$ cat config.mk
export PLATFORM = asap7
export DESIGN_NAME = block_host_flat
export DESIGN_NICKNAME = d
export VERILOG_FILES = /design/src/rtl/block_host_pkg.sv /design/src/rtl/block_host_if.sv /design/src/rtl/block_host_deser.sv /design/src/rtl/block_host.sv /design/src/flat_wrapper.sv
export SDC_FILE = /design/constraint.sdc
export NUM_CORES = 1
export LEC_CHECK = 0
export ABC_AREA = 1
export BUFFER_PORTS_ARGS = -buffer_cell BUFx4_ASAP7_75t_R
export CAP_MARGIN = 0
export CORE_ASPECT_RATIO = 0.7
export CORE_MARGIN = 2.5
export CORE_UTILIZATION = 40
export CORNER = TC
export DETAILED_ROUTE_END_ITERATION = 10
export PLACE_DENSITY = 0.62
export SLEW_MARGIN = 5
export SYNTH_ARGS = -nofsm -noshare
export SYNTH_HDL_FRONTEND = slang
export SYNTH_SLANG_ARGS = --single-unit
export TNS_END_PERCENT = 10
$ cat constraint.sdc
# times in ps, capacitances in fF
create_clock -name clk -period 800 [get_ports clk]
set_input_delay 160 -clock clk [delete_from_list [all_inputs] [get_ports clk]]
set_output_delay 160 -clock clk [all_outputs]
set_load 1 [all_outputs]
$ cat src/rtl/block_host_pkg.sv
// Shared constants, field positions and state encodings for the hashing-block host.
// Imported by the host top and its serial-word reader.
package block_host_pkg;

    localparam int WORD_W = 36;

    localparam logic [2:0] OPC_ARM = 3'd7;

    // Arm/control payload layout (cmd_opcode == OPC_ARM)
    localparam int ARM_ID_MSB    = 15;
    localparam int ARM_ID_LSB    = 8;
    localparam int ARM_CYCLE_MSB = 4;
    localparam int ARM_CYCLE_LSB = 0;
    localparam int ARM_INJECT    = 5;
    localparam int ARM_SAMPLE    = 6;

    // Result word layout as it arrives LSB-first on fifo_bit
    localparam int W_DATA_MSB  = 19;
    localparam int W_DATA_LSB  = 0;
    localparam int W_ID_LO_MSB = 31;
    localparam int W_ID_LO_LSB = 20;
    localparam int W_ID_HI     = 32;
    localparam int W_MATCH     = 33;
    localparam int W_INJECT    = 34;
    localparam int W_SAMPLE    = 35;

    typedef enum logic [2:0] {
        R_IDLE,
        R_REQ,
        R_WAIT,
        R_SHIFT,
        R_DONE
    } r_state_e;

    typedef enum logic [1:0] {
        CI_IDLE,
        CI_TOGGLE,
        CI_HOLD
    } ci_state_e;

    function automatic logic [12:0] word_id(input logic [WORD_W-1:0] w);
        return {w[W_ID_HI], w[W_ID_LO_MSB:W_ID_LO_LSB]};
    endfunction

endpackage

$ cat src/rtl/block_host_if.sv
// Host-facing command and result ports of block_host.
// master = host/consumer side, slave = block_host.
interface block_host_if;
    logic        cmd_valid;
    logic        cmd_ready;
    logic [2:0]  cmd_opcode;
    logic [19:0] cmd_data;

    logic        res_valid;
    logic        res_ready;
    logic [3:0]  res_block;
    logic [19:0] res_data;
    logic [12:0] res_id;
    logic        res_match;
    logic        res_inject;
    logic        res_sample;

    modport master (
        output cmd_valid, cmd_opcode, cmd_data, res_ready,
        input  cmd_ready, res_valid, res_block, res_data, res_id,
               res_match, res_inject, res_sample
    );

    modport slave (
        input  cmd_valid, cmd_opcode, cmd_data, res_ready,
        output cmd_ready, res_valid, res_block, res_data, res_id,
               res_match, res_inject, res_sample
    );
endinterface

$ cat src/rtl/block_host_deser.sv
// One FIFO read: request cycle, dead cycle, then WORD_BITS LSB-first samples of bit_in.
// The completed word is handed over with done, or held in R_DONE while stall is high.
module block_host_deser
    import block_host_pkg::*;
#(
    parameter int WORD_BITS = 36
) (
    input  logic                 clk,
    input  logic                 rst,
    input  logic                 start,
    input  logic                 bit_in,
    input  logic                 stall,
    output logic                 busy,
    output logic                 done,
    output logic [WORD_BITS-1:0] word
);

    localparam int CNT_W = $clog2(WORD_BITS);

    r_state_e             state_q, state_d;
    logic [CNT_W-1:0]     cnt_q, cnt_d;
    logic [WORD_BITS-1:0] word_q, word_d;

    always_comb begin
        state_d = state_q;
        cnt_d   = cnt_q;
        word_d  = word_q;
        done    = 1'b0;
        case (state_q)
            R_IDLE:  if (start) state_d = R_REQ;
            R_REQ:   state_d = R_WAIT;
            R_WAIT: begin
                state_d = R_SHIFT;
                cnt_d   = '0;
            end
            R_SHIFT: begin
                word_d[cnt_q] = bit_in;
                if (cnt_q == CNT_W'(WORD_BITS - 1)) begin
                    // Hand the word over on the last sample edge when the output is free
                    if (stall) begin
                        state_d = R_DONE;
                    end else begin
                        done    = 1'b1;
                        state_d = R_IDLE;
                    end
                end else begin
                    cnt_d = cnt_q + CNT_W'(1);
                end
            end
            R_DONE: begin
                if (!stall) begin
                    done    = 1'b1;
                    state_d = R_IDLE;
                end
            end
            default: state_d = R_IDLE;
        endcase
    end

    assign busy = (state_q != R_IDLE);
    assign word = word_d;

    always_ff @(posedge clk or posedge rst) begin
        if (rst) begin
            state_q <= R_IDLE;
            cnt_q   <= '0;
        end else begin
            state_q <= state_d;
            cnt_q   <= cnt_d;
        end
    end

    always_ff @(posedge clk) begin
        word_q <= word_d;
    end

endmodule

$ cat src/rtl/block_host.sv
// Host side of the hashing blocks: toggle-strobe command serialiser plus a
// round-robin reader that collects 36-bit result words from N_BLOCKS FIFOs.
module block_host
    import block_host_pkg::*;
#(
    parameter int N_BLOCKS    = 4,
    parameter int HOLD_CYCLES = 16,
    parameter int WORD_BITS   = 36
) (
    input  logic                clk,
    input  logic                rst,
    block_host_if.slave         host,
    output logic [19:0]         command,
    output logic [2:0]          opcode,
    output logic                async_strobe,
    input  logic [N_BLOCKS-1:0] fifo_empty,
    output logic [N_BLOCKS-1:0] fifo_req,
    input  logic [N_BLOCKS-1:0] fifo_bit
);

    localparam int HOLD_W = $clog2(HOLD_CYCLES + 1);
    localparam int IDX_W  = (N_BLOCKS > 1) ? $clog2(N_BLOCKS) : 1;

    ci_state_e         ci_q, ci_d;
    logic              cmd_ready_q, cmd_ready_d;
    logic [HOLD_W-1:0] hold_q, hold_d;
    logic [19:0]       command_q, command_d;
    logic [2:0]        opcode_q, opcode_d;
    logic              strobe_q = 1'b0;
    logic              strobe_d;

    always_comb begin
        ci_d        = ci_q;
        cmd_ready_d = cmd_ready_q;
        hold_d      = hold_q;
        command_d   = command_q;
        opcode_d    = opcode_q;
        strobe_d    = strobe_q;
        case (ci_q)
            CI_IDLE: begin
                cmd_ready_d = 1'b1;
                if (host.cmd_valid && cmd_ready_q) begin
                    command_d   = host.cmd_data;
                    opcode_d    = host.cmd_opcode;
                    cmd_ready_d = 1'b0;
                    ci_d        = CI_TOGGLE;
                end
            end
            CI_TOGGLE: begin
                strobe_d = ~strobe_q;
                hold_d   = HOLD_W'(HOLD_CYCLES);
                ci_d     = CI_HOLD;
            end
            CI_HOLD: begin
                hold_d = hold_q - HOLD_W'(1);
                if (hold_q <= HOLD_W'(1)) begin
                    hold_d      = '0;
                    ci_d        = CI_IDLE;
                    cmd_ready_d = 1'b1;
                end
            end
            default: ci_d = CI_IDLE;
        endcase
    end

    // Strobe has no reset so that rst can never look like a toggle to the blocks
    always_ff @(posedge clk) begin
        strobe_q <= strobe_d;
    end

    // Reader: scan, launch a read, collect the word into the result registers
    logic [IDX_W-1:0]    ptr_q, ptr_d, sel_q, sel_d, pick, scan;
    logic                found, start, stall, busy, done;
    logic [N_BLOCKS-1:0] fifo_req_q, fifo_req_d;
    logic [WORD_BITS-1:0] word;
    logic                res_valid_q, res_valid_d;
    logic [3:0]          res_block_q, res_block_d;
    logic [19:0]         res_data_q, res_data_d;
    logic [12:0]         res_id_q, res_id_d;
    logic                res_match_q, res_match_d;
    logic                res_inject_q, res_inject_d;
    logic                res_sample_q, res_sample_d;

    always_comb begin
        found = 1'b0;
        pick  = ptr_q;
        scan  = ptr_q;
        for (int i = 0; i < N_BLOCKS; i++) begin
            scan = IDX_W'((int'(ptr_q) + i) % N_BLOCKS);
            if (!found && !fifo_empty[scan]) begin
                found = 1'b1;
                pick  = scan;
            end
        end
    end

    assign start = !busy && found;
    assign stall = res_valid_q && !host.res_ready;

    block_host_deser #(.WORD_BITS(WORD_BITS)) u_deser (
        .clk    (clk),
        .rst    (rst),
        .start  (start),
        .bit_in (fifo_bit[sel_q]),
        .stall  (stall),
        .busy   (busy),
        .done   (done),
        .word   (word)
    );

    always_comb begin
        ptr_d        = ptr_q;
        sel_d        = sel_q;
        fifo_req_d   = '0;
        res_valid_d  = res_valid_q;
        res_block_d  = res_block_q;
        res_data_d   = res_data_q;
        res_id_d     = res_id_q;
        res_match_d  = res_match_q;
        res_inject_d = res_inject_q;
        res_sample_d = res_sample_q;
        if (start) begin
            sel_d      = pick;
            ptr_d      = IDX_W'((int'(pick) + 1) % N_BLOCKS);
            fifo_req_d = N_BLOCKS'(1) << pick;
        end
        if (res_valid_q && host.res_ready) res_valid_d = 1'b0;
        if (done) begin
            res_valid_d  = 1'b1;
            res_block_d  = 4'(sel_q);
            res_data_d   = word[W_DATA_MSB:W_DATA_LSB];
            res_id_d     = word_id(word);
            res_match_d  = word[W_MATCH];
            res_inject_d = word[W_INJECT];
            res_sample_d = word[W_SAMPLE];
        end
    end

    always_ff @(posedge clk or posedge rst) begin
        if (rst) begin
            ci_q         <= CI_IDLE;
            cmd_ready_q  <= 1'b0;
            hold_q       <= '0;
            command_q    <= '0;
            opcode_q     <= '0;
            ptr_q        <= '0;
            sel_q        <= '0;
            fifo_req_q   <= '0;
            res_valid_q  <= 1'b0;
            res_block_q  <= '0;
            res_data_q   <= '0;
            res_id_q     <= '0;
            res_match_q  <= 1'b0;
            res_inject_q <= 1'b0;
            res_sample_q <= 1'b0;
        end else begin
            ci_q         <= ci_d;
            cmd_ready_q  <= cmd_ready_d;
            hold_q       <= hold_d;
            command_q    <= command_d;
            opcode_q     <= opcode_d;
            ptr_q        <= ptr_d;
            sel_q        <= sel_d;
            fifo_req_q   <= fifo_req_d;
            res_valid_q  <= res_valid_d;
            res_block_q  <= res_block_d;
            res_data_q   <= res_data_d;
            res_id_q     <= res_id_d;
            res_match_q  <= res_match_d;
            res_inject_q <= res_inject_d;
            res_sample_q <= res_sample_d;
        end
    end

    assign host.cmd_ready  = cmd_ready_q;
    assign command         = command_q;
    assign opcode          = opcode_q;
    assign async_strobe    = strobe_q;
    assign fifo_req        = fifo_req_q;
    assign host.res_valid  = res_valid_q;
    assign host.res_block  = res_block_q;
    assign host.res_data   = res_data_q;
    assign host.res_id     = res_id_q;
    assign host.res_match  = res_match_q;
    assign host.res_inject = res_inject_q;
    assign host.res_sample = res_sample_q;

endmodule
$ cat src/flat_wrapper.sv
// flat-port wrapper written by rule: the top's interface ports become plain ports
module block_host_flat import block_host_pkg::*;
#(
    parameter int N_BLOCKS    = 4,
    parameter int HOLD_CYCLES = 16,
    parameter int WORD_BITS   = 36
)
  (clk, rst, command, opcode, async_strobe, fifo_empty, fifo_req, fifo_bit, host_cmd_valid, host_cmd_opcode, host_cmd_data, host_res_ready, host_cmd_ready, host_res_valid, host_res_block, host_res_data, host_res_id, host_res_match, host_res_inject, host_res_sample);
  block_host_if host_i ();
  input  logic clk;
  input  logic rst;
  output logic [19:0] command;
  output logic [2:0] opcode;
  output logic async_strobe;
  input  logic [N_BLOCKS-1:0] fifo_empty;
  output logic [N_BLOCKS-1:0] fifo_req;
  input  logic [N_BLOCKS-1:0] fifo_bit;
  input wire logic [$bits(host_i.cmd_valid)-1:0] host_cmd_valid;
  input wire logic [$bits(host_i.cmd_opcode)-1:0] host_cmd_opcode;
  input wire logic [$bits(host_i.cmd_data)-1:0] host_cmd_data;
  input wire logic [$bits(host_i.res_ready)-1:0] host_res_ready;
  output wire logic [$bits(host_i.cmd_ready)-1:0] host_cmd_ready;
  output wire logic [$bits(host_i.res_valid)-1:0] host_res_valid;
  output wire logic [$bits(host_i.res_block)-1:0] host_res_block;
  output wire logic [$bits(host_i.res_data)-1:0] host_res_data;
  output wire logic [$bits(host_i.res_id)-1:0] host_res_id;
  output wire logic [$bits(host_i.res_match)-1:0] host_res_match;
  output wire logic [$bits(host_i.res_inject)-1:0] host_res_inject;
  output wire logic [$bits(host_i.res_sample)-1:0] host_res_sample;
  assign host_i.cmd_valid = host_cmd_valid;
  assign host_i.cmd_opcode = host_cmd_opcode;
  assign host_i.cmd_data = host_cmd_data;
  assign host_i.res_ready = host_res_ready;
  assign host_cmd_ready = host_i.cmd_ready;
  assign host_res_valid = host_i.res_valid;
  assign host_res_block = host_i.res_block;
  assign host_res_data = host_i.res_data;
  assign host_res_id = host_i.res_id;
  assign host_res_match = host_i.res_match;
  assign host_res_inject = host_i.res_inject;
  assign host_res_sample = host_i.res_sample;
  block_host #(.N_BLOCKS(N_BLOCKS), .HOLD_CYCLES(HOLD_CYCLES), .WORD_BITS(WORD_BITS)) u_core (.clk(clk), .rst(rst), .host(host_i), .command(command), .opcode(opcode), .async_strobe(async_strobe), .fifo_empty(fifo_empty), .fifo_req(fifo_req), .fifo_bit(fifo_bit));
endmodule
======== Yosys cells after proc, flatten, opt, wreduce, memory -nomap -nowiden ========
Cells that the tools add are included.
word-level totals
  register bits ........................... 124
  input port bits ......................... 35
  output and inout bits ................... 70
  word-level logic and storage cells ...... 117
cells by class
  $add $sub $neg .......................... 6
  magnitude comparators ................... 8
  eq/ne operators ......................... 13
  shift-type cells ........................ 1
  muxes and demuxes ....................... 42
  bitwise gates (word level) .............. 1
  reductions and logical operators ........ 27
operators by type and width
  kind                   number
  $bwmux W36             1
  $mux W36               1
  $mux W1                16
  $lt A2 B3 Y1 const B   5
  $pmux W3 S5            1
  $mux W3                4
  $pmux W6 S2            1
  $bmux W1 S2            5
  $mux W2                5
  $pmux W5 S2            1
  $logic_and A1 B1 Y1    8
  $reduce_and A2 Y1      4
  $reduce_bool A2 Y1     4
  $logic_not A1 Y1       7
  $lt A6 B7 Y1 const B   1
  $add A6 B1 Y6 const B  1
  $demux W1 S6           1
  $eq A3 B2 Y1 const B   2
  $eq A6 B6 Y1 const B   1
  $ge A6 B1 Y1 const B   1
  $mux W6                1
  $ne A2 B1 Y1 const B   3
  $ne A2 B2 Y1 const B   3
  $pmux W2 S3            1
  other kinds (17)       20

======== Depth between registers and ports, before layout ========
Gate-level depths: netlist of run 1.
  depth after elaboration ................. 15
  gate-level depth with buffers ........... 13
  gate-level depth less buffers ........... 12

======== Cells and area by module ========
A second synthesis of run 1 with hierarchy kept.
second synthesis, totals
  cells, all modules ...................... 648
  area total of the unflattened synthesis .. 88.661 sq um
modules (own cells, without submodules)
  module            times used  cells each  area each (sq um)  seq. area each (sq um)
  block_host        1           404         56.775             29.860
  block_host_deser  1           244         31.886             13.909

======== Worst setup path before layout of run 1 ========
No wires, ideal clock.
  kind .................................... input-to-reg
  start point ............................. input fifo_empty[2]
  end point ............................... register u_core.ptr_q[1]
  setup time .............................. 20.1 ps
  data arrival time ....................... 345.2 ps
  required time ........................... 779.9 ps
  setup slack ............................. 434.6 ps
  stages on the path ...................... 11
  path buffers ............................ 0
  cells stage by stage .................... NAND2x1 -> AOI21x1 -> NOR2x2 -> INVx5 -> NAND2x1 -> XOR2x2 -> NAND2x2 -> NAND2x2 -> NOR2x2 -> NAND2x2 -> NAND2x2
between the ends
  word-level cells in the longest chain between the ends .. 12
  elaborated cells on any way between the ends .. 25
  those cells by class .................... add/sub: 1; mux: 15; reduce/logical: 9
ends and longest elaborated chain
  item                                                  line                                 RTL
  from (decl)                                           flat_wrapper.sv:15                   input logic [N_BLOCKS-1:0] fifo_empty;
  $bmux W1 S2                                           block_host.sv:90                     if (!found && !fifo_empty[scan]) begin
  $mux W1 (implied by the code)                         block_host.sv:90
  $logic_not A1 Y1                                      block_host.sv:90
  $logic_and A1 B1 Y1                                   block_host.sv:90
  $mux W1                                               block_host.sv:90
  $logic_not A1 Y1                                      block_host.sv:90
  $logic_and A1 B1 Y1                                   block_host.sv:90
  $mux W1                                               block_host.sv:90
  $logic_not A1 Y1                                      block_host.sv:90
  $logic_and A1 B1 Y1                                   block_host.sv:90
  $mux W2 or $mux W1 (tied branches)                    block_host.sv:90
  $add A2 B1 Y2 or $logic_and A1 B1 Y1 (tied branches)  block_host.sv:124, block_host.sv:97
  to (signal assigned)                                  block_host.sv:162                    ptr_q <= ptr_d;
  to (decl)                                             block_host.sv:72                     logic [IDX_W-1:0] ptr_q, ptr_d, sel_q, sel_d, pick, scan;
Several ways; a longest one is shown, not always the timed one. The select of a mux whose other input is x is not followed.
A chain may end at the register's enable or synchronous reset.

======== Final worst setup path of run 1 ========
  start point ............................. register u_core.u_deser.cnt_q[0]
  end point ............................... register u_core.res_match_q (netlist: u_core.host.res_match)
between the ends
  word-level cells in the longest chain between the ends .. 6
  elaborated cells on any way between the ends .. 10
  those cells by class .................... order compare: 2; eq/ne: 1; mux: 6; reduce/logical: 1
ends and longest elaborated chain
  item                                                                line                    RTL
  from (decl)                                                         block_host_deser.sv:21  logic [CNT_W-1:0] cnt_q, cnt_d;
  from (signal assigned)                                              block_host_deser.sv:69  cnt_q <= cnt_d;
  $lt A6 B7 Y1 (implied by the code) or $ge A6 B1 Y1 (tied branches)  block_host_deser.sv:37  word_d[cnt_q] = bit_in;
  $logic_and A1 B1 Y1 (implied by the code)                           block_host_deser.sv:37
  $mux W1 (implied by the code)                                       block_host_deser.sv:37
  $demux W1 S6                                                        block_host_deser.sv:37
  $bwmux W36                                                          block_host_deser.sv:37
  $mux W36                                                            block_host_deser.sv:29  case (state_q)
  to (signal assigned)                                                block_host.sv:169       res_match_q <= res_match_d;
  to (decl)                                                           block_host.sv:80        logic res_match_q, res_match_d;
Several ways; a longest one is shown, not always the timed one.

==> results of run 1 <==
## routing by layer
layer | track usage | wire, um | part of all wire
M2 | 0.122 | 722 | 0.41
M7 | 0 | 0 | 0
M3 | 0.100 | 783 | 0.45
M5 | 0.0267 | 113 | 0.065
M4 | 0.0235 | 128 | 0.073
M6 | 0 | 0 | 0
## metrics by stage
step,util,hold WS (ps),setup slack [ps],std cells
3_3_place_gp,0.488,57.7,367,894
4_1_cts,0.513,58.5,361,926
2_1_floorplan,-,54.9,411,722
6_report,0.513,57.7,340,926
5_1_grt,0.513,60.7,324,926
3_5_place_dp,0.488,57.9,365,894
## synth_stat cells (all sizes together) (6+ instances only)
cell type  number
XOR2            6
AND2           17
OA21           11
NAND2          38
AO21          102
NOR2          136
DFFASRHQN      87
AOI21           9
AND3           17
BUF            21
OAI21          12
INV           111
OR3            17
DFFHQN         37
## final timing paths
kind	from	endpoint	depth (start not counted)
hold reg to reg	u_core.hold_q[4]	u_core.hold_q[4]	1
max in group asynchronous	rst	u_core.host.res_id[4]	3
min in group asynchronous	rst	u_core.command[13]	2
setup / recovery	u_core.u_deser.cnt_q[0]	u_core.host.res_match	10
hold / removal	u_core.hold_q[4]	u_core.hold_q[4]	1
setup reg to reg	u_core.u_deser.cnt_q[0]	u_core.host.res_match	10
## logic make-up (layout without fill, tap and decap cells)
family          after synthesis  in the layout
simple gates                231            231
flops                       124            124
other cells                   2             89
buf+inv                     132            248
xor+xnor                      8              8
compound gates              138            138
## where the power goes
group / internal, mW / switching, mW
combinational: 0.136 / 0.173
sequential: 0.232 / 0.0346
clock: 0.123 / 0.0754
total: 0.491 / 0.283
## worst register-to-register path, stage by stage, from the launching register on
cell and delay (ps):
DFFASRHQNx1 76, NOR2x1 27, AND2x2 29, AND3x2 35, INVx2 9, AND2x4 18
INVx2 8, OA21x2 74, BUFx3 92, NOR2x1 55, AO21x1 27
## cells in the final DEF, fill, tap and decap left out, types with 2 or more instances in the layout
| cell | count |
|---|---|
| AND2x2 | 15 |
| AND2x4 | 2 |
| AND3x1 | 16 |
| AO21x1 | 100 |
| AO21x2 | 2 |
| AO32x1 | 3 |
| AOI21x1 | 9 |
| BUFx10 | 20 |
| BUFx2 | 2 |
| BUFx3 | 3 |
| BUFx4 | 103 |
| BUFx8 | 2 |
| DFFASRHQNx1 | 87 |
| DFFHQNx1 | 37 |
| INVx1 | 103 |
| INVx2 | 4 |
| INVx3 | 4 |
| INVx4 | 4 |
| INVx5 | 2 |
| NAND2x1 | 32 |
| NAND2x2 | 6 |
| NAND3x1 | 3 |
| NOR2x1 | 133 |
| NOR2x2 | 3 |
| OA21x2 | 11 |
| OAI21x1 | 12 |
| OR3x1 | 17 |
| TIEHIx1 | 87 |
| TIELOx1 | 2 |
| XOR2x2 | 6 |
## registers in the layout (all words and copies together), names as in the netlist, 2 cells and up
register and flops:
u_core.hold_q 5, u_core.u_deser.state_q 3, u_core.u_deser.word_q 36, u_core.ci_q 2, u_core.u_deser.cnt_q 6, u_core.opcode 3, u_core.host.res_id 13, u_core.sel_q 2
u_core.host.res_data 20, u_core.command 20, u_core.ptr_q 2, u_core.fifo_req 4, u_core.host.res_block 2
## cell type report
cell class,instances,share of cell area
sequential,124,0.409
multi-input combinational,377,0.333
timing repair buffer,105,0.0998
inverter,111,0.0480
clock buffer,25,0.0438
tie,89,0.0364
tap,88,0.0240
clock inverter,7,0.00559
==> run metrics, run 1 <==
status=finished clean; slowest stage delay, CP=79 ps; largest net degree at the start of global routing=64; vias in the first global route=5344; crit path DAT=533 ps; ANT cells=0; CTS tree=built; Async S/R FF share, synth=0.702; Design Area, Final=107 sq um; Hold Crit Class=flop to flop; Worst Setup End Kind=flop; Yosys top cell area share=0.380; GRT overflow=0; Area growth, synth to finish=23.3%; Area contributors post-synth=DFFASRHQNx1, NOR2x1, DFFHQNx1; part of the cycle the worst path needs=0.575; synthesized area=86.8 sq um; DR vias=5601; Leak=88.4 nW; final WL=1750 um; minimum clock period after layout=460 ps; DRC=0; fill count=1077; clk sink count=124; area of the multi-input gates=35.7 sq um; Post-synth top flop=DFFASRHQNx1; r2r setup slk=340 ps; Tightest Pin Transition=256 ps; Max Root-Sink Buffers=2; die footprint=391 sq um; peak supply drop=0.00194 V; post-DR wirelength/cell=1.89 um; synth warn=1; H-Tree Level Count=4; family with the most delay on the worst path=simple AND/OR/NAND/NOR gates; gpl congestion=0.534; synthesized flop and latch total=124; num ports=105; die height=17.3 um; Initial DRC Count=124; Total Power=0.774 mW; CP max stage cell=BUFx3; CORE AREA=208 sq um; Pre-Repair DR Iteration Count=3; Cells after Synth=635; GRT Util Overall=0.0552; startpoint types=flop; area share of and/or/nand/nor cells after synthesis=0.246; postcts setup bufs=0; Clock Skews=5.91 ps; antenna viol nets, final=0; share of cells above drive strength 1=0.232; Clock transition at path regs=14 ps; I/O Buffers=102; worst skew pair latency=84 ps; Resized Gates After CTS=0; Cell Pwr Density=7230 nW/um^2; syn avg cell area=0.137 sq um; RSZ-0062 raised after global routing=false; worst path cell trace=NOR2x1 > AND2x2 > AND3x2 > INVx2 > AND2x4 > INVx2 > OA21x2 > BUFx3 > NOR2x1 > AO21x1; main combinational cell family by area after synthesis=simple AND/OR/NAND/NOR gates; Final setup viols=0; Via density=6.05; FF+latch area=43.8 sq um; xor/xnor share of the synthesized area=0.0150; setup tns final=0 ps; synth unique cells=36; post-synth top area cell=DFFASRHQNx1; HPWL after detailed placement=1370 um; Area after DPL=102 sq um; count of final hold-check violations=0; CP Class=flop to flop; crit-path max FO=44; fraction of the mapped netlist area in compound gates=0.150; global-route wire length before repair=2760 um; # nets final=860; Final Max Slew Viols=0; adder-cell area share of the yosys netlist=0; Max Freq=2180 MHz; worst path bufs/invs=3; die width=22.6 um; Root Buffer=BUFx4; Hold Buf Count CTS=0; Worst slew margin=0.201; Max-Cap Viols=0; cts bufs inserted=17; # rows=44; Req. time, crit path=874 ps; initial core utilization=0.416; sequential share of the synthesized area=0.505
Note: power is estimated with default switching activity, not from simulation.
==> run 2, diff against run 1 <==
--- a/config.mk
+++ b/config.mk
@@ -5,7 +5,7 @@
 export SDC_FILE = /design/constraint.sdc
 export NUM_CORES = 1
 export LEC_CHECK = 0
-export ABC_AREA = 1
+export ABC_AREA = 0
 export BUFFER_PORTS_ARGS = -buffer_cell BUFx4_ASAP7_75t_R
 export CAP_MARGIN = 0
 export CORE_ASPECT_RATIO = 0.7
==> constraint.sdc (replaced) <==
# times in ps, capacitances in fF
create_clock -name clk -period 440 [get_ports clk]
set_input_delay 88 -clock clk [delete_from_list [all_inputs] [get_ports clk]]
set_output_delay 88 -clock clk [all_outputs]
set_load 1 [all_outputs]
==> run metrics, run 2 <==
area of the multi-input gates=37.4 sq um (was 35.7 sq um); Hold Buf Count CTS=0 (unchanged); Worst Setup End Kind=flop (unchanged); Area after DPL=103 sq um (was 102 sq um); slowest stage delay, CP=91 ps (was 79 ps); Post-synth top flop=DFFASRHQNx1 (unchanged); Yosys top cell area share=0.368 (was 0.380); Root Buffer=BUFx4 (unchanged); Cell Int Power=1.15 mW (was 0.491 mW); Sequential Power Share=0.367 (was 0.345); area share of and/or/nand/nor cells after synthesis=0.193 (was 0.246); Top reg by flops=u_core.u_deser.word_q (unchanged); Leak=88.1 nW (was 88.4 nW); Post-synth top cells=INVx1, DFFASRHQNx1, NAND2x1, OA21x2, OAI21x1 (was NOR2x1, INVx1, AO21x1, DFFASRHQNx1, DFFHQNx1); M2 WL=770 um (was 722 um); gpl congestion=0.574 (was 0.534); peak supply drop=0.00342 V (was 0.00194 V); Worst Reg2Reg Path Length in Cells=6 (was 10); setup tns final=0 ps (unchanged); Total Power=1.76 mW (was 0.774 mW); crit path DAT=410 ps (was 533 ps); Largest register FFs=36 (unchanged); RSZ-0062 raised after global routing=false (unchanged); switching part of the total=0.344 (was 0.366); synth warn=1 (unchanged); sequential share of the synthesized area=0.489 (was 0.505); die footprint=401 sq um (was 391 sq um); Resized Gates After CTS=0 (unchanged); DP Cell Count=869 (was 894); global-route wire length before repair=2940 um (was 2760 um); postcts setup bufs=0 (unchanged); CP Class=flop to flop (unchanged); Final setup viols=0 (unchanged); I/O Buffers=102 (unchanged); Worst slew margin=0.362 (was 0.201); adder-cell area share of the yosys netlist=0 (unchanged); CTS tree=built (unchanged); Pre-Repair DR Iteration Count=4 (was 3); Clk pwr share=0.203 (was 0.256); Design Area, Final=108 sq um (was 107 sq um); Hold Path End=u_core.host.res_valid (was u_core.hold_q[4]); worst path bufs/invs=1 (was 3); startpoint types=flop (unchanged); Max-Cap Viols=0 (unchanged); r2r setup slk=93 ps (was 340 ps); Via density=6.64 (was 6.05); DRC=0 (unchanged); Most Frequent Cell on Critical Path=OA21x2; M3 WL=862 um (was 783 um); Area growth, synth to finish=21.1% (was 23.3%); Worst R2R Start=u_core.u_deser.cnt_q[1] (was u_core.u_deser.cnt_q[0]); final WL=1880 um (was 1750 um); # rows=45 (was 44); HPWL after detailed placement=1430 um (was 1370 um); cts bufs inserted=17 (unchanged); crit-path max FO=20 (was 44); initial core utilization=0.414 (was 0.416); Req. time, crit path=503 ps (was 874 ps); Async S/R FF share, synth=0.702 (unchanged); syn avg cell area=0.145 sq um (was 0.137 sq um); switching power total=0.604 mW (was 0.283 mW); Min Hold Slack=40.4 ps (was 57.7 ps); largest net degree at the start of global routing=64 (unchanged); DP Worst Slack=99.2 ps (was 365 ps); worst path cell trace=OR2x6 > OR5x1 > OA21x2 > BUFx3 > NAND2x1 > OA21x2 (was NOR2x1 > AND2x2 > AND3x2 > INVx2 > AND2x4 > INVx2 > OA21x2 > BUFx3 > NOR2x1 > AO21x1); H-Tree Level Count=4 (unchanged); minimum clock period after layout=347 ps (was 460 ps); Area contributors post-synth=DFFASRHQNx1, DFFHQNx1, OA21x2 (was DFFASRHQNx1, NOR2x1, DFFHQNx1); Logic pwr share=0.430 (was 0.399); post-DR wirelength/cell=2.09 um (was 1.89 um); GRT overflow=0 (unchanged); Hold Crit Depth=3 (was 1); CP max stage cell=DFFASRHQNx1 (was BUFx3); synthesized flop and latch total=124 (unchanged); Initial DRC Count=133 (was 124); Clock Skews=5.15 ps (was 5.91 ps); commonest non-fill, non-tap cell in the layout=BUFx4 (was NOR2x1); clk sink count=124 (unchanged); Max Freq=2880 MHz (was 2180 MHz); Cells after Synth=619 (was 635); family with the most delay on the worst path=simple AND/OR/NAND/NOR gates (unchanged); Final WS setup=92.7 ps (was 340 ps); # nets final=833 (was 860); vias in the first global route=5558 (was 5344); post-synth top area cell=DFFASRHQNx1 (unchanged); fill count=1093 (was 1077); most frequent cells in the layout=BUFx4, INVx1, DFFASRHQNx1, TIEHIx1, NAND2x1 (was NOR2x1, INVx1, BUFx4); Tightest Pin Transition=204 ps (was 256 ps); Hold Crit Class=input port to flop (was flop to flop); Max Root-Sink Buffers=2 (unchanged); Finished Layout Cells=901 (was 926); part of the cycle the worst path needs=0.789 (was 0.575); synthesized area=89.6 sq um (was 86.8 sq um); count of final hold-check violations=0 (unchanged); worst hold start=host_res_ready (was u_core.hold_q[4]); synth unique cells=35 (was 36); reg2reg end=u_core.host.res_data[15] (was u_core.host.res_match); antenna viol nets, final=0 (unchanged); CORE AREA=217 sq um (was 208 sq um); share of cells above drive strength 1=0.339 (was 0.232); main combinational cell family by area after synthesis=compound AO/OA/AOI/OAI gates (was simple AND/OR/NAND/NOR gates); die width=22.9 um (was 22.6 um); FF+latch area=43.8 sq um (unchanged); status=finished clean (unchanged); die height=17.5 um (was 17.3 um); Cell Pwr Density=16200 nW/um^2 (was 7230 nW/um^2); most numerous cell in the Yosys netlist=INVx1 (was NOR2x1); DR vias=5981 (was 5601); final core utilization=0.501 (was 0.513); fraction of the mapped netlist area in compound gates=0.219 (was 0.150); DR WL M4=144 um (was 128 um); GRT Util Overall=0.0571 (was 0.0552); worst skew pair latency=83 ps (was 84 ps); xor/xnor share of the synthesized area=0.00537 (was 0.0150); Final Max Slew Viols=0 (unchanged); ANT cells=0 (unchanged); Clock transition at path regs=14 ps (about the same); num ports=105 (unchanged)
-- run 2: cell families after synthesis --
| logic type | Yosys count |
|---|---|
| other | 2 |
| xor gates and xnor gates | 3 |
| and+or+nand+nor | 182 |
| DFF | 124 |
| AOI/OAI and AO/OA | 174 |
| buffers and inverters | 134 |
-- run 2: power by group through the flow --
stage	sequential [mW]	clock, mW	combinational (mW)
floorplan	0.627	0	0.607
global placement	0.651	0	0.752
detailed placement	0.652	0	0.762
CTS	0.645	0.361	0.764
global route	0.652	0.376	0.796
finish	0.644	0.357	0.756
-- run 2: area by class of cell --
cell class	count	area share
Sequential cell	124	0.404
Multi-Input combinational cell	359	0.345
Timing Repair Buffer	112	0.105
Clock buffer	25	0.0425
Inverter	95	0.0386
Tie cell	89	0.0359
Tap cell	90	0.0242
Clock inverter	7	0.00551
-- run 2: metal layers --
| metal | part of all wire | global-route usage | vias to the layer above |
|---|---|---|---|
| M4 | 0.077 | 0.0213 | 93 |
| M3 | 0.46 | 0.106 | 284 |
| M5 | 0.055 | 0.0246 | 0 |
| M1 | - | - | 2280 |
| M2 | 0.41 | 0.128 | 3324 |
| M6 | 0 | 0 | 0 |
| M7 | 0 | 0 | - |
-- run 2: worst max-delay path by stage --
stage / start / endpoint / slack [ps] / cells past startpoint
2_1_floorplan: rst / u_core.ci_q[0] / 123 / 1
3_3_place_gp: u_core.u_deser.cnt_q[1] / u_core.host.res_data[15] / 106 / 6
3_5_place_dp: u_core.u_deser.cnt_q[1] / u_core.host.res_data[1] / 99 / 6
4_1_cts: u_core.u_deser.cnt_q[1] / u_core.host.res_data[15] / 94 / 6
5_1_grt: u_core.u_deser.cnt_q[1] / u_core.host.res_data[15] / 83 / 6
6_report: u_core.u_deser.cnt_q[1] / u_core.host.res_data[15] / 93 / 6
-- run 2: worst reg2reg max path: cells and delay by family (launching register included) --
kind                   cells  stage delay, ps
and+or+nand+nor            3             129
DFF                        1              91
AOI/OAI and AO/OA          2              65
buffers and inverters      1              44
==> run 3, diff against run 2 <==
--- a/config.mk
+++ b/config.mk
@@ -13,7 +13,7 @@
 export CORE_UTILIZATION = 40
 export CORNER = TC
 export DETAILED_ROUTE_END_ITERATION = 10
-export PLACE_DENSITY = 0.62
+export PLACE_DENSITY = 0.64
 export SLEW_MARGIN = 5
 export SYNTH_ARGS = -nofsm -noshare
 export SYNTH_HDL_FRONTEND = slang
==> constraint.sdc (replaced) <==
# times in ps, capacitances in fF
create_clock -name clk -period 300 [get_ports clk]
set_input_delay 60 -clock clk [delete_from_list [all_inputs] [get_ports clk]]
set_output_delay 60 -clock clk [all_outputs]
set_load 1 [all_outputs]
==> run metrics, run 3 (synthesized netlist as in run 2, its figures left out) <==
Most Frequent Cell on Critical Path=OA21x2 (unchanged); post-DR wirelength/cell=2.09 um (about the same); I/O Buffers=102 (unchanged); # nets final=853 (was 833); Initial DRC Count=134 (was 133); Pre-Repair DR Iteration Count=4 (unchanged); status=finished clean (unchanged); CP max stage cell=DFFASRHQNx1 (unchanged); worst skew pair latency=83 ps (about the same); Leak=92.4 nW (was 88.1 nW); final WL=1920 um (was 1880 um); GRT Util Overall=0.0581 (was 0.0571); Final setup viols=0 (unchanged); cts bufs inserted=17 (unchanged); largest net degree at the start of global routing=58 (was 64); Clock Skews=4.85 ps (was 5.15 ps); initial core utilization=0.414 (unchanged); CP Class=flop to flop (unchanged); Max Root-Sink Buffers=2 (unchanged); Area growth, synth to finish=23.7% (was 21.1%); DP Worst Slack=15.5 ps (was 99.2 ps); Via density=6.59 (was 6.64); Max-Cap Viols=0 (unchanged); peak supply drop=0.00516 V (was 0.00342 V); Clock transition at path regs=14 ps (about the same); Resized Gates After CTS=0 (unchanged); die height=17.5 um (unchanged); vias in the first global route=5630 (was 5558); count of final hold-check violations=0 (unchanged); gpl congestion=0.605 (was 0.574); Min Hold Slack=11.9 ps (was 40.4 ps); worst path cell trace=OR2x6 > OR5x1 > OA21x2 > BUFx10 > NAND2x1 > OA21x2 (was OR2x6 > OR5x1 > OA21x2 > BUFx3 > NAND2x1 > OA21x2); Largest register FFs=36 (unchanged); Cell Pwr Density=23800 nW/um^2 (was 16200 nW/um^2); part of the cycle the worst path needs=0.967 (was 0.789); commonest non-fill, non-tap cell in the layout=BUFx4 (unchanged); die width=22.9 um (unchanged); DRC=0 (unchanged); Final WS setup=9.96 ps (was 92.7 ps); die footprint=401 sq um (unchanged); Hold Crit Class=input port to flop (unchanged); clk sink count=124 (unchanged); ANT cells=0 (unchanged); Top reg by flops=u_core.u_deser.word_q (unchanged); GRT overflow=0 (unchanged); most frequent cells in the layout=BUFx4, INVx1, DFFASRHQNx1, TIEHIx1, NAND2x1 (unchanged); antenna viol nets, final=0 (unchanged); # rows=45 (unchanged); Max Freq=3450 MHz (was 2880 MHz); startpoint types=flop (unchanged); global-route wire length before repair=3010 um (was 2940 um); setup tns final=0 ps (unchanged); minimum clock period after layout=290 ps (was 347 ps); RSZ-0062 raised after global routing=false (unchanged); Tightest Pin Transition=101 ps (was 204 ps); crit-path max FO=34 (was 20); M3 WL=869 um (was 862 um); CTS tree=built (unchanged); HPWL after detailed placement=1450 um (was 1430 um); DR WL M4=165 um (was 144 um); CORE AREA=217 sq um (unchanged); Root Buffer=BUFx4 (unchanged); M2 WL=780 um (was 770 um); num ports=105 (unchanged); Req. time, crit path=363 ps (was 503 ps); crit path DAT=353 ps (was 410 ps); share of cells above drive strength 1=0.355 (was 0.339); fill count=1094 (was 1093); H-Tree Level Count=4 (unchanged); DR vias=6066 (was 5981); Worst slew margin=0.683 (was 0.362); slowest stage delay, CP=64 ps (was 91 ps); Worst Setup End Kind=flop (unchanged); Final Max Slew Viols=0 (unchanged)
[run 3: cell count changes in the layout (fill, tap and decap cells not counted), sizes merged]
cell / previous run / this run
BUF: 137 / 155
INV: 102 / 104
[run 3: routing by layer]
layer / up-vias / GRT usage / part of all wire
M7: - / 0 / 0
M6: 0 / 0 / 0.00052
M5: 2 / 0.0235 / 0.054
M4: 91 / 0.0223 / 0.086
M3: 306 / 0.106 / 0.45
M2: 3347 / 0.133 / 0.41
M1: 2320 / - / -
[run 3: repair_timing]
action	in CTS	in global routing
hold endpoints to repair	0	1
setup buffers	0	0
setup endpoints to repair	0	11
hold buffers	0	1
[run 3: path summary, 6_finish.rpt]
kind,from,end,slack (ps),cells after the start
worst min register to register,u_core.u_deser.word_q[28],u_core.u_deser.word_q[28],60,2
worst min-delay path,host_res_ready,u_core.host.res_valid,12,3
min in group asynchronous,rst,u_core.command[5],21,3
max in group asynchronous,rst,u_core.host.res_data[18],174,4
worst max register to register,u_core.u_deser.cnt_q[1],u_core.host.res_id[4],10,6
worst max-delay path,u_core.u_deser.cnt_q[1],u_core.host.res_id[4],10,6
[run 3: power by group]
| part | leakage (nW) | total (mW) | internal (mW) | switching, mW |
|---|---|---|---|---|
| combinational | 59.6 | 1.17 | 0.584 | 0.585 |
| clock | 7.88 | 0.546 | 0.330 | 0.216 |
| sequential | 24.9 | 0.927 | 0.817 | 0.109 |
[run 3: stage by stage]
stage | total power, mW | cell area, sq um | instances | utilization
floorplan | 1.81 | 93.4 | 706 | -
global placement | 2.10 | 105 | 888 | 0.486
detailed placement | 2.12 | 105 | 888 | 0.486
CTS | 2.66 | 111 | 920 | 0.511
global route | 2.74 | 111 | 921 | 0.512
finish | 2.64 | 111 | 921 | 0.512
[run 3: critical path: cells and delay by family, from the launching register on]
family	cells	cell delay [ps]
buffers and inverters	1	31
AO/OA/AOI/OAI	2	58
flip-flops	1	64
AND/OR/NAND/NOR	3	102
[run 3: cell type report]
type | instances | area [sq um] | area share
Tap cell | 90 | 2.62 | 0.0237
Tie cell | 89 | 3.89 | 0.0351
Clock inverter | 9 | 0.875 | 0.00790
Timing Repair Buffer | 132 | 13.5 | 0.122
Inverter | 95 | 4.18 | 0.0378
Multi-Input combinational cell | 359 | 37.4 | 0.337
Sequential cell | 124 | 43.8 | 0.395
Clock buffer | 23 | 4.56 | 0.0412
